`src/rtl/coax_line_ctrl.sv`:
```
// -----------------------------------------------------------------------------
// coax_line_ctrl
//
// Half-duplex transaction sequencer for the coax line. A host start pulses the
// transmitter and waits for it to go idle. If a response is expected, the
// receiver is held disabled for a turnaround gap. It is then enabled, and the
// block waits for a frame within a timeout. Received 10-bit words are drained
// to the host with a strobe. Every transaction ends with a one-clock done pulse
// and a result code.
//
// Optional feature:
//   COAX_LINE_CTRL_ABORT_EN  adds the `abort` input, which ends any active
//                            transaction on the next clock with result ABORTED.
//
// Parameters:
//   CLOCKS_PER_BIT    clocks per coax bit
//   TURNAROUND_BITS   bit times the receiver stays disabled after tx_active falls
//   RESPONSE_TIMEOUT  clocks allowed from rx_enable rising to rx_active rising
//   MAX_WORDS         words forwarded per transaction (<= 1023); extras are
//                     acknowledged but dropped
//
// Ports:
//   clk               in   system clock
//   reset             in   asynchronous, active-high reset
//   start             in   begin transaction (ignored while busy)
//   expect_response   in   sampled with start; 0 = transmit-only
//   abort             in   (COAX_LINE_CTRL_ABORT_EN only) end transaction now
//   busy              out  transaction in progress (through DONE)
//   tx_start          out  one-clock pulse to the transmitter
//   tx_active         in   transmitter busy
//   rx_enable         out  receiver enable
//   rx_active         in   receiver is inside a frame
//   rx_data           in   received word
//   rx_data_available in   received word valid
//   rx_data_read      out  one-clock acknowledge of rx_data
//   word              out  forwarded word
//   word_strobe       out  one-clock pulse, word valid
//   word_count        out  words forwarded in this transaction
//   done              out  one-clock pulse at transaction end
//   result            out  0 OK, 1 TIMEOUT, 2 OVERFLOW, 3 ABORTED
// -----------------------------------------------------------------------------
module coax_line_ctrl #(
   parameter int CLOCKS_PER_BIT   = 8,
   parameter int TURNAROUND_BITS  = 2,
   parameter int RESPONSE_TIMEOUT = 4800,
   parameter int MAX_WORDS        = 1023
) (
   input  logic       clk,
   input  logic       reset,
   input  logic       start,
   input  logic       expect_response,
`ifdef COAX_LINE_CTRL_ABORT_EN
   input  logic       abort,
`endif
   output logic       busy,
   output logic       tx_start,
   input  logic       tx_active,
   output logic       rx_enable,
   input  logic       rx_active,
   input  logic [9:0] rx_data,
   input  logic       rx_data_available,
   output logic       rx_data_read,
   output logic [9:0] word,
   output logic       word_strobe,
   output logic [9:0] word_count,
   output logic       done,
   output logic [1:0] result
);

   // One shared timer covers both the turnaround gap and the response window.
   localparam int TA_CLKS   = TURNAROUND_BITS * CLOCKS_PER_BIT;
   localparam int TIMER_MAX = (RESPONSE_TIMEOUT > TA_CLKS) ? RESPONSE_TIMEOUT : TA_CLKS;
   localparam int TIMER_W   = $clog2(TIMER_MAX + 1);

   localparam logic [TIMER_W-1:0] TA_LAST    = TIMER_W'(TA_CLKS - 1);
   localparam logic [TIMER_W-1:0] TO_LAST    = TIMER_W'(RESPONSE_TIMEOUT - 1);
   localparam logic [9:0]         WORD_LIMIT = 10'(MAX_WORDS);

   typedef enum logic [2:0] {
      ST_IDLE,
      ST_TX_START,
      ST_TX_ARM,
      ST_TX_WAIT,
      ST_TURNAROUND,
      ST_RX_WAIT,
      ST_RX_RECEIVE,
      ST_DONE
   } state_t;

   typedef enum logic [1:0] {
      RES_OK       = 2'd0,
      RES_TIMEOUT  = 2'd1,
      RES_OVERFLOW = 2'd2,
      RES_ABORTED  = 2'd3
   } result_t;

   state_t               state_q, state_d;
   logic [TIMER_W-1:0]   timer_q;
   logic                 expect_q;
   logic                 busy_q;
   logic                 tx_start_q;
   logic                 rx_enable_q;
   logic                 rx_data_read_q;
   logic [9:0]           word_q;
   logic                 word_strobe_q;
   logic [9:0]           word_count_q;
   logic                 done_q;
   result_t              result_q;

   logic                 abort_hit;
   logic                 accept;
   logic                 capture;
   logic                 forward;
   logic                 timeout_hit;

   // An abort only matters while a transaction is actually running.
`ifdef COAX_LINE_CTRL_ABORT_EN
   assign abort_hit = abort && (state_q != ST_IDLE) && (state_q != ST_DONE);
`else
   assign abort_hit = 1'b0;
`endif

   always_comb begin
      accept      = (state_q == ST_IDLE) && start;
      // The rx_data_read_q guard stops a second capture of the same word while
      // the receiver is still dropping rx_data_available.
      capture     = (state_q == ST_RX_RECEIVE) && rx_data_available &&
                    !rx_data_read_q && !abort_hit;
      forward     = capture && (word_count_q < WORD_LIMIT);
      // rx_active on the expiry clock takes priority over the timeout.
      timeout_hit = (state_q == ST_RX_WAIT) && !rx_active && (timer_q == TO_LAST);

      // NOTE: state_d gets a default before the case so that every path assigns
      // it; a missing default in always_comb is how latches get inferred.
      state_d = state_q;
      unique case (state_q)
         ST_IDLE:       if (start) state_d = ST_TX_START;
         ST_TX_START:   state_d = ST_TX_ARM;
         // tx_active may not have risen yet, so it is ignored for one clock.
         ST_TX_ARM:     state_d = ST_TX_WAIT;
         ST_TX_WAIT:    if (!tx_active) state_d = expect_q ? ST_TURNAROUND : ST_DONE;
         ST_TURNAROUND: if (timer_q == TA_LAST) state_d = ST_RX_WAIT;
         ST_RX_WAIT: begin
            if (rx_active)        state_d = ST_RX_RECEIVE;
            else if (timeout_hit) state_d = ST_DONE;
         end
         // The frame ends only after any word pending at the rx_active fall has
         // been acknowledged and the acknowledge has completed.
         ST_RX_RECEIVE: if (!rx_active && !rx_data_available && !rx_data_read_q)
                           state_d = ST_DONE;
         ST_DONE:       state_d = ST_IDLE;
         default:       state_d = ST_IDLE;
      endcase

      if (abort_hit) state_d = ST_DONE;
   end

   // All outputs are registered from the state being entered, so each one is
   // valid for exactly the clocks spent in the corresponding state.
   always_ff @(posedge clk or posedge reset) begin
      if (reset) begin
         state_q        <= ST_IDLE;
         timer_q        <= '0;
         expect_q       <= 1'b0;
         busy_q         <= 1'b0;
         tx_start_q     <= 1'b0;
         rx_enable_q    <= 1'b0;
         rx_data_read_q <= 1'b0;
         word_q         <= '0;
         word_strobe_q  <= 1'b0;
         word_count_q   <= '0;
         done_q         <= 1'b0;
         result_q       <= RES_OK;
      end else begin
         // NOTE: non-blocking assignments here so every register samples the
         // pre-edge values; later assignments in this block override earlier.
         state_q        <= state_d;
         busy_q         <= (state_d != ST_IDLE);
         tx_start_q     <= (state_d == ST_TX_START);
         rx_enable_q    <= (state_d == ST_RX_WAIT) || (state_d == ST_RX_RECEIVE);
         done_q         <= (state_d == ST_DONE);
         rx_data_read_q <= capture;
         word_strobe_q  <= forward;

         if (state_d != state_q)
            timer_q <= '0;
         else if ((state_q == ST_TURNAROUND) || (state_q == ST_RX_WAIT))
            timer_q <= timer_q + TIMER_W'(1);

         if (accept) begin
            expect_q     <= expect_response;
            word_count_q <= '0;
            result_q     <= RES_OK;
         end

         if (forward) begin
            word_q       <= rx_data;
            word_count_q <= word_count_q + 10'd1;
         end

         // Word acknowledged but dropped: the frame was longer than allowed.
         if (capture && !forward) result_q <= RES_OVERFLOW;
         if (timeout_hit)         result_q <= RES_TIMEOUT;
         if (abort_hit)           result_q <= RES_ABORTED;
      end
   end

   assign busy         = busy_q;
   assign tx_start     = tx_start_q;
   assign rx_enable    = rx_enable_q;
   assign rx_data_read = rx_data_read_q;
   assign word         = word_q;
   assign word_strobe  = word_strobe_q;
   assign word_count   = word_count_q;
   assign done         = done_q;
   assign result       = result_q;

endmodule

```
`config.mk`:
```
export PLATFORM = ihp-sg13g2
export DESIGN_NAME = coax_line_ctrl
export DESIGN_NICKNAME = d
export VERILOG_FILES = /design/src/rtl/coax_line_ctrl.sv
export SDC_FILE = /design/constraint.sdc
export NUM_CORES = 1
export LEC_CHECK = 0
export ABC_AREA = 1
export BUFFER_PORTS_ARGS = -buffer_cell sg13g2_buf_2
export CAP_MARGIN = 20
export CORE_MARGIN = 20
export CORE_UTILIZATION = 55
export DETAILED_ROUTE_END_ITERATION = 10
export GPL_TIMING_DRIVEN = 0
export PLACE_DENSITY = 0.83
export RECOVER_POWER = 25
export SLEW_MARGIN = 20
export SYNTH_ARGS = -nofsm -noshare
export SYNTH_HDL_FRONTEND = slang
export SYNTH_SLANG_ARGS = --single-unit
```
`constraint.sdc`:
```
create_clock -name clk -period 1.9 [get_ports clk]
set_clock_uncertainty 0.15 [all_clocks]
set_input_delay 0.38 -clock clk [delete_from_list [all_inputs] [get_ports clk]]
set_output_delay 0.38 -clock clk [all_outputs]
set_load 0.03 [all_outputs]
```
==> results of run 1 <==
## where the power goes
part	switching [mW]	internal, mW
combinational	0.595	0.383
sequential	0.106	1.65
clock	0.197	0.179
total	0.898	2.21
## layout make-up
| class | count | area, um2 |
|---|---|---|
| Sequential cell | 45 | 2200 |
| Buffer | 3 | 56.2 |
| Clock buffer | 9 | 131 |
| Inverter | 35 | 194 |
| Clock inverter | 3 | 16.3 |
| Fill cell | 338 | 2120 |
| Multi-Input combinational cell | 167 | 1550 |
| Timing Repair Buffer | 55 | 474 |
## worst min-delay path by stage
| stage | depth (start not counted) | from | endpoint | slack, ns |
|---|---|---|---|---|
| 2_1_floorplan | 2 | timer_q[4] | timer_q[4] | 0.14 |
| 3_3_place_gp | 2 | result[1] | result[1] | 0.14 |
| 3_5_place_dp | 2 | result[0] | result[0] | 0.15 |
| 4_1_cts | 2 | result[0] | result[0] | 0.17 |
| 5_1_grt | 2 | rx_data[5] | word[5] | 0.17 |
| 6_report | 2 | result[0] | result[0] | 0.17 |
## cell families (layout without fill, tap and decap cells)
logic type,after synthesis,count (layout),synth area share
flip-flops,45,45,0.551
AND/OR/NAND/NOR,137,137,0.290
multiplexers,11,11,0.0503
buffers and inverters,38,105,0.0626
XOR/XNOR,1,1,0.00363
AO/OA/AOI/OAI,18,18,0.0426
## metrics by stage
stage / std cells / setup WS (ns) / hold WS (ns) / utilization / power, mW
after floorplan: 250 / 0.377 / 0.140 / - / 2.43
after global placement: 294 / 0.0428 / 0.143 / 0.653 / 2.71
after detailed placement: 305 / 0.0495 / 0.154 / 0.665 / 2.76
after CTS: 317 / 0.109 / 0.168 / 0.686 / 3.14
after global routing: 317 / 0.00798 / 0.171 / 0.685 / 3.26
final: 317 / 0.176 / 0.168 / 0.685 / 3.11
## cells in the mapped netlist
| cell type | instances |
|---|---|
| mux2_1 | 10 |
| buf_2 | 1 |
| nor3_2 | 2 |
| a21oi_1 | 5 |
| nand2b_1 | 5 |
| and2_1 | 2 |
| nor2b_1 | 4 |
| a21oi_2 | 1 |
| nand4_1 | 4 |
| buf_8 | 2 |
| o21ai_1 | 11 |
| nand2_2 | 6 |
| nor2_1 | 29 |
| a22oi_1 | 1 |
| nor3_1 | 9 |
| nor2_2 | 4 |
| nand2_1 | 44 |
| xnor2_1 | 1 |
| nand3_1 | 25 |
| inv_1 | 33 |
| inv_2 | 2 |
| nor2b_2 | 1 |
| mux2_2 | 1 |
| and3_1 | 2 |
| dfrbpq_1 | 45 |
## layer usage
layer | track usage | part of all wire | vias to the layer above
Metal1 | - | - | 976
Metal2 | 0.159 | 0.53 | 805
Metal3 | 0.0940 | 0.46 | 24
Metal4 | 0 | 0.013 | 0
Metal5 | 0 | 0 | -
## critical path: cells and delay by family (launching register included)
kind	cells	cell delay, ns
AND/OR/NAND/NOR	8	0.69
flip-flops	1	0.26
buffers and inverters	4	0.38
AO/OA/AOI/OAI	1	0.11
## flip-flops by register name, summed over array words and instances, names as in the netlist
signal        flops
expect_q          1
timer_q          13
done              1
tx_start          1
result            2
state_q           3
word             10
word_strobe       1
word_count       10
rx_enable         1
rx_data_read      1
busy              1
## what timing repair did
action	4_1_cts	5_1_grt
endpoints found under the hold margin	0	0
endpoints found under the setup margin	0	15
gates resized for setup	0	2
==> results.py, run 1 <==
metrics = {
    "floorplan": {
        "die_x_um": 125,
        "pin_count": 45,
        "core_um2": 6740,
        "num_rows": 21,
        "die_h_um": 125,
        "die-area_um2": 15700,
        "nWellTaps": 0,
        "initial_core_util": 0.593,
    },
    "placed_design": {
        "gp_congestion": 0.507,
        "hpwl_um": 5330,
        "place_area_um2": 4480,
        "portBuffers": 44,
    },
    "synthesis": {
        "ys_ff_latch": 45,
        "synth_largest_area_cell": "dfrbpq_1",
        "synth_cell_types": 25,
        "netlist.area_leader.share": 0.551,
        "syn_area_um2": 4000,
        "synthTopCellsByArea": "dfrbpq_1 (55%), nand2_1 (8.0%), nand3_1 (5.7%)",
        "syn-num-nets": 267,
        "synth-seq-area-share": 0.551,
        "synthCells": 250,
        "avgSynthCellArea_um2": 16.0,
        "ys_warn_count": 1,
    },
    "clocking": {
        "cts_sinks": 45,
        "cts_hold_buf": 0,
        "clk_latency_ns": 0.22,
        "htreeDepth": 3,
        "postCtsSetupBuffers": 0,
        "cts_made_buffers": 9,
        "cts_max_path_buffers": 2,
        "cts-root-buf": "buf_4",
        "cts_tree": "built",
        "clk_pin_slew_ns": 0.05,
    },
    "cells_and_area": {
        "final_cell_mix": "dfrbpq_1 (45), nand2_1 (44), buf_2 (42), inv_1 (36), nor2_1 (29)",
        "fin_nets": 333,
        "layout_commonest_cell": "dfrbpq_1",
        "drive_above_1_share": 0.221,
        "diodes": 0,
        "fin_area_um2": 4620,
        "synthToLayoutAreaGrowth_pct": 15.5,
    },
    "worst_setup_path": {
        "reg2reg_from": "state_q[0]",
        "critPathArrivalTime_ns": 1.67,
        "worstPathMaxFanout": 8,
        "path_cells": "nor2_1 -> nand3_1 -> buf_2 -> nand2_1 -> a21oi_2 -> nand2_2 -> nand2_1 -> nand3_1 -> nor2_1 -> inv_2 -> buf_8 -> buf_2 -> nor3_1",
        "r2r_slack_ns": 0.18,
        "slowest_delay_ns": 0.26,
        "cpMaxStageDelayCell": "dfrbpq_1",
        "reg2reg_to": "timer_q[9]",
        "worstRegToRegCells": 13,
        "crit_required_ns": 1.84,
        "cp-start-kind": "flop",
        "critPathCapture": "timer_q[9]",
        "setup.worst_path.start": "state_q[0]",
        "cp-end-kind": "flop",
        "crit_type": "reg -> reg",
    },
    "detailed_routing": {
        "avgRoutedWirePerCell_um": 21.3,
        "wl_metal3_um": 3090,
        "drt-total-wl_um": 6740,
        "vias": 1805,
        "antenna_left": 0,
        "dr.pass1.iters": 4,
        "drc": 0,
        "viasPerCell": 5.69,
        "route.metal4.wl_um": 86,
        "drt_iter0_drc": 125,
        "wl_metal2_um": 3570,
    },
    "sta": {
        "max_freq_ghz": 0.580,
        "drv_fanout": 0,
        "rsz0062_at_grt": "no",
        "drv_slew": 0,
        "hold_violations": 0,
        "setup-violations-final": 0,
        "worstMarginPinSlew_ns": 0.321,
        "final.setup.tns_ns": 0,
        "post-route-period-util": 0.907,
        "relSlewSlack": 0.872,
        "period_needed_ns": 1.72,
    },
    "global_route": {
        "grt_pass1_wl_um": 10900,
        "grt_max_degree": 9,
        "antenna_found_initial": 0,
        "grt_pass1_vias": 1818,
        "grt_overflow_total": 0,
        "track_usage": 0.0613,
    },
    "power_and_ir_drop": {
        "static-leakage-power_nw": 153,
        "vdd_drop_max_v": 0.00519,
        "powerDensity_nw_per_um2": 672,
    },
    "job": {
        "max_cap_viol_count": 0,
    },
    "worst_hold_path": {
        "hold_path.class": "reg -> reg",
    },
    "run_status": {
        "status": "completed",
    },
}
(Power assumes the default switching activity.)
==> run 2: changes to the inputs <==
--- a/config.mk
+++ b/config.mk
@@ -11,6 +11,6 @@
 export CORE_MARGIN = 20
-export CORE_UTILIZATION = 55
+export CORE_UTILIZATION = 50
 export DETAILED_ROUTE_END_ITERATION = 10
 export GPL_TIMING_DRIVEN = 0
-export PLACE_DENSITY = 0.83
+export PLACE_DENSITY = 0.8
 export RECOVER_POWER = 25
==> constraint.sdc (replaced) <==
create_clock -name clk -period 1.38 [get_ports clk]
set_clock_uncertainty 0.15 [all_clocks]
set_input_delay 0.207 -clock clk [delete_from_list [all_inputs] [get_ports clk]]
set_output_delay 0.207 -clock clk [all_outputs]
set_load 0.03 [all_outputs]
==> run 2 against run 1 <==
Against the previous run:
- the flow now finishes with violations (negative setup slack)
- non-clock buffer count increased by 54
- clock-buffer cell count increased by 4
- critical path depth rose by 2
- clock power increased by 56%
- setup slack got worse by 0.31 ns
- combinational power rose by 100%
- utilization increased by 4.4 points
- sequential power up 39%
- cell count grew 18%
- total power grew 60%
- maximum frequency up 14%
==> results.py, run 2 (synthesis results as in run 1) <==
metrics = {
    "cells_and_area": {
        "fin_nets": 387,
        "num-fill-cells": 297,
        "largest_register_ffs": 13,
        "synthToLayoutAreaGrowth_pct": 35.4,
        "final_cell_mix": "buf_1 (64), buf_2 (40), inv_1 (33), dfrbpq_1 (32), nand2_1 (31)",
        "layout_commonest_cell": "buf_1",
        "regArea_um2": 2230,
        "multiInputGateArea_um2": 1710,
        "drive_above_1_share": 0.344,
        "diodes": 0,
        "utilization": 0.730,
        "regMostFlops": "timer_q",
    },
    "worst_setup_path": {
        "reg2reg_to": "word_count[3]",
        "worstPathMaxFanout": 2,
        "reg2reg_from": "word_count[2]",
        "crit_required_ns": 1.33,
        "cp-end-kind": "flop",
        "r2r_slack_ns": -0.13,
        "cp-start-kind": "flop",
        "critPathArrivalTime_ns": 1.46,
        "crit_type": "reg -> reg",
        "worstRegToRegCells": 15,
    },
    "clocking": {
        "cts-root-buf": "buf_4",
        "clk_latency_ns": 0.23,
        "cts_tree": "built",
        "cts_sinks": 45,
        "cts_max_path_buffers": 2,
        "cts_made_buffers": 9,
        "htreeDepth": 3,
        "clk_pin_slew_ns": 0.05,
    },
    "detailed_routing": {
        "viasPerCell": 5.91,
        "antenna_left": 0,
        "vias": 2215,
        "drt-total-wl_um": 9250,
        "dr.pass1.iters": 4,
        "avgRoutedWirePerCell_um": 24.7,
        "drt_iter0_drc": 131,
        "drc": 0,
    },
    "worst_hold_path": {
        "min-delay-start": "rx_data[0]",
        "min_delay_worst_endpoint": "word[0]",
        "min_path_cells": 2,
        "hold_path.class": "in -> reg",
    },
    "global_route": {
        "track_usage": 0.0665,
        "grt_pass1_wl_um": 12400,
        "grt_overflow_total": 0,
        "grt_max_degree": 9,
        "grt_pass1_vias": 2074,
        "antenna_found_initial": 0,
    },
    "sta": {
        "drv_slew": 0,
        "relSlewSlack": 0.903,
        "max_freq_ghz": 0.661,
        "worstMarginPinSlew_ns": 0.244,
        "setup-violations-final": 28,
        "rsz0062_at_grt": "yes",
        "period_needed_ns": 1.51,
        "finalWorstSetupSlack_ns": -0.132,
        "hold_violations": 0,
        "post-route-period-util": 1.10,
        "drv_fanout": 0,
        "holdWs_ns": 0.0134,
    },
    "run_status": {
        "status": "complete, but fails checks",
        "violations": "negative setup slack",
    },
    "floorplan": {
        "nWellTaps": 0,
        "die-area_um2": 16800,
        "pin_count": 45,
        "die_h_um": 129,
        "core_um2": 7420,
        "die_x_um": 129,
        "num_rows": 22,
        "initial_core_util": 0.539,
    },
    "placed_design": {
        "gp_congestion": 0.473,
        "portBuffers": 44,
        "hpwl_um": 5330,
        "place_ws_ns": -0.400,
    },
    "job": {
        "max_cap_viol_count": 0,
    },
    "power_and_ir_drop": {
        "vdd_drop_max_v": 0.00689,
        "powerDensity_nw_per_um2": 919,
        "static-leakage-power_nw": 169,
    },
}
run 2: cell count changes in the layout (fill, tap and decap cells not counted), sizes merged:
cell         change
buf             +56
dlygate4sd3      +2
run 2: area by class of cell:
class,count,share of cell area
buffer,2,0.00871
clock buffer,13,0.0295
clock inverter,3,0.00301
inverter,35,0.0375
multi-input combinational,167,0.315
sequential,45,0.411
timing repair buffer,110,0.195
run 2: how the worst max path moves through the flow:
stage	slack (ns)	from	end
after detailed placement	-0.40	state_q[0]	timer_q[9]
after global routing	-0.21	word_count[2]	word_count[7]
after floorplan	-0.06	word_count[0]	word[0]
after CTS	-0.07	word_count[1]	word[3]
final	-0.13	word_count[2]	word_count[3]
after global placement	-0.31	reset	busy
run 2: where the power goes:
group | internal, mW | total, mW | switching (mW)
Sequential | 2.28 | 2.44 | 0.151
Combinational | 0.879 | 1.96 | 1.08
Clock | 0.279 | 0.585 | 0.306
run 2: timing repair:
item / in CTS / in global routing
hold buffers: 0 / 2
endpoints found under the hold margin: 0 / 2
setup buffers: 40 / 20
endpoints found under the setup margin: 34 / 36
gates resized for setup: 40 / 35
pin swaps: 9 / 20
run 2: worst max-delay path, cell delays in order, from the launching register on:
cell and delay (ns):
dfrbpq_2 0.20, nand3_1 0.12, buf_1 0.10, buf_1 0.07, buf_1 0.07, buf_1 0.07, buf_1 0.07, buf_1 0.07
buf_1 0.07, buf_1 0.06, buf_1 0.07, buf_1 0.06, buf_2 0.08, nand2_2 0.03, nand3_1 0.06, o21ai_1 0.05
run 2: routing by layer:
| layer | routed length, um | track usage |
|---|---|---|
| Metal5 | 0 | 0 |
| Metal4 | 601 | 0.000577 |
| Metal3 | 3520 | 0.0984 |
| Metal2 | 5130 | 0.177 |
run 2: per-stage QoR:
step           instances  cell area (um2)  setup TNS, ns  power [mW]
5_1_grt              375             5420          -5.32        5.19
3_3_place_gp         294             4410         -17.70        3.75
2_1_floorplan        250             4010         -0.785        3.36
3_5_place_dp         305             4490          -8.58        3.81
4_1_cts              358             5150         -0.842        4.72
6_report             375             5420          -1.77        4.98
==> run 3: changes to the inputs <==
Settings changed: CTS_BUF_LIST from default to sg13g2_buf_4 sg13g2_buf_8, RECOVER_POWER 25 to default.
==> run 3 against run 2 <==
Against the previous run:
- the flow still finishes with violations (negative setup slack)
- non-clock buffer count increased by 1
- clock power decreased by 3%
- combinational power about the same
- largest power group unchanged
- highest routed layer unchanged
==> results.py, run 3 (synthesis results as in run 1) <==
metrics = {
    "sta": {
        "worstMarginPinSlew_ns": 0.253,
        "post-route-period-util": 1.08,
        "drv_slew": 0,
        "setup-violations-final": 32,
        "max_freq_ghz": 0.670,
        "drv_fanout": 0,
        "rsz0062_at_grt": "yes",
        "period_needed_ns": 1.49,
        "relSlewSlack": 0.899,
        "hold_violations": 0,
        "finalWorstSetupSlack_ns": -0.112,
    },
    "worst_setup_path": {
        "path_cells": "nand3_1 -> nor2_2 -> nand2_2 -> nor2_2 -> nand2_2 -> nor2_2 -> nand3_1 -> nand2_2 -> buf_8 -> buf_16 -> mux2_1",
        "cp-start-kind": "flop",
        "worstPathMaxFanout": 8,
        "slowest_delay_ns": 0.20,
        "crit_type": "reg -> reg",
        "crit_required_ns": 1.34,
        "worstRegToRegCells": 11,
        "cp-end-kind": "flop",
        "critPathArrivalTime_ns": 1.45,
        "cpMaxStageDelayCell": "dfrbpq_2",
    },
    "floorplan": {
        "core_um2": 7420,
        "die_x_um": 129,
        "die_h_um": 129,
        "pin_count": 45,
        "num_rows": 22,
        "die-area_um2": 16800,
        "initial_core_util": 0.539,
        "nWellTaps": 0,
    },
    "detailed_routing": {
        "viasPerCell": 5.76,
        "dr.pass1.iters": 4,
        "drt_iter0_drc": 122,
        "drt-total-wl_um": 9040,
        "avgRoutedWirePerCell_um": 24.0,
        "antenna_left": 0,
        "vias": 2164,
        "drc": 0,
    },
    "cells_and_area": {
        "utilization": 0.729,
        "num-fill-cells": 308,
        "regMostFlops": "timer_q",
        "final_cell_mix": "buf_1 (54), buf_2 (47), inv_1 (36), dfrbpq_1 (33), nand2_1 (31)",
        "diodes": 0,
        "fin_nets": 388,
        "synthToLayoutAreaGrowth_pct": 35.2,
        "drive_above_1_share": 0.351,
        "largest_register_ffs": 13,
        "layout_commonest_cell": "buf_1",
    },
    "run_status": {
        "violations": "negative setup slack",
        "status": "complete, but fails checks",
    },
    "worst_hold_path": {
        "min_path_cells": 2,
        "hold_path.class": "in -> reg",
    },
    "job": {
        "max_cap_viol_count": 0,
    },
    "power_and_ir_drop": {
        "powerDensity_nw_per_um2": 918,
        "static-leakage-power_nw": 167,
        "total_power_mw": 4.97,
        "vdd_drop_max_v": 0.00549,
    },
    "global_route": {
        "metal2_usage": 0.172,
        "grt_pass1_wl_um": 12200,
        "track_usage": 0.0654,
        "grt_pass1_vias": 2079,
        "grt.metal3_usage": 0.0984,
        "antenna_found_initial": 0,
        "top_usage_layer": "Metal2",
        "grt_overflow_total": 0,
        "grt_max_degree": 9,
        "gr-usage-metal4": 0.000865,
    },
    "placed_design": {
        "place_ws_ns": -0.400,
        "portBuffers": 44,
        "gp_congestion": 0.473,
        "hpwl_um": 5330,
    },
    "clocking": {
        "cts_max_path_buffers": 2,
        "clk_latency_ns": 0.23,
        "htreeDepth": 3,
        "clk_pin_slew_ns": 0.05,
        "cts_sinks": 45,
        "cts_tree": "built",
        "cts_made_buffers": 9,
        "cts-root-buf": "buf_4",
    },
}
## run 3: final timing paths
check | start | end | slack [ns]
max | word_count[0] | word[3] | -0.11
min | rx_data[0] | word[0] | 0.02
max reg2reg | word_count[0] | word[3] | -0.11
min reg2reg | word[0] | word[0] | 0.17
max in group asynchronous | reset | rx_enable | 0.33
min in group asynchronous | reset | state_q[2] | 0.20
## run 3: worst max-delay path, delay by kind of cell (launching register included)
family | cells | cell delay (ns)
DFF | 1 | 0.20
muxes | 1 | 0.15
buffers and inverters | 2 | 0.16
and+or+nand+nor | 8 | 0.71
## run 3: routing by layer
metal | routed length [um] | up-vias
Metal1 | - | 1087
Metal3 | 3510 | 74
Metal2 | 5210 | 1003
Metal5 | 0 | -
Metal4 | 311 | 0
## run 3: repair_timing
action,4_1_cts,5_1_grt
pin swaps,11,16
setup buffers,41,16
endpoints found under the setup margin,34,36
resized for setup,42,27
hold buffers,0,2
hold endpoints to repair,0,2
## run 3: final cells by class
type                    count  area (um2)  share of cell area
multi-input cells         167        1700               0.313
plain buffers               3        61.7              0.0114
clock buffers               9         131              0.0241
clock inverters             7        38.1             0.00704
repair buffers            110        1050               0.194
inverters                  35         209              0.0386
flip-flops and latches     45        2230               0.411
## run 3: per-stage QoR
step                hold WS, ns  cells  cell area (um2)  TNS [ns]
finish                   0.0193    376             5410     -2.57
global route            0.00294    376             5410     -5.54
CTS                      0.0118    359             5160    -0.888
detailed placement        0.145    305             4490     -8.58
global placement          0.141    294             4410    -17.70
floorplan                 0.140    250             4010    -0.785
## run 3: report_power, final
part,internal (mW),switching [mW]
registers,2.28,0.150
clock network,0.256,0.310
logic,0.897,1.07
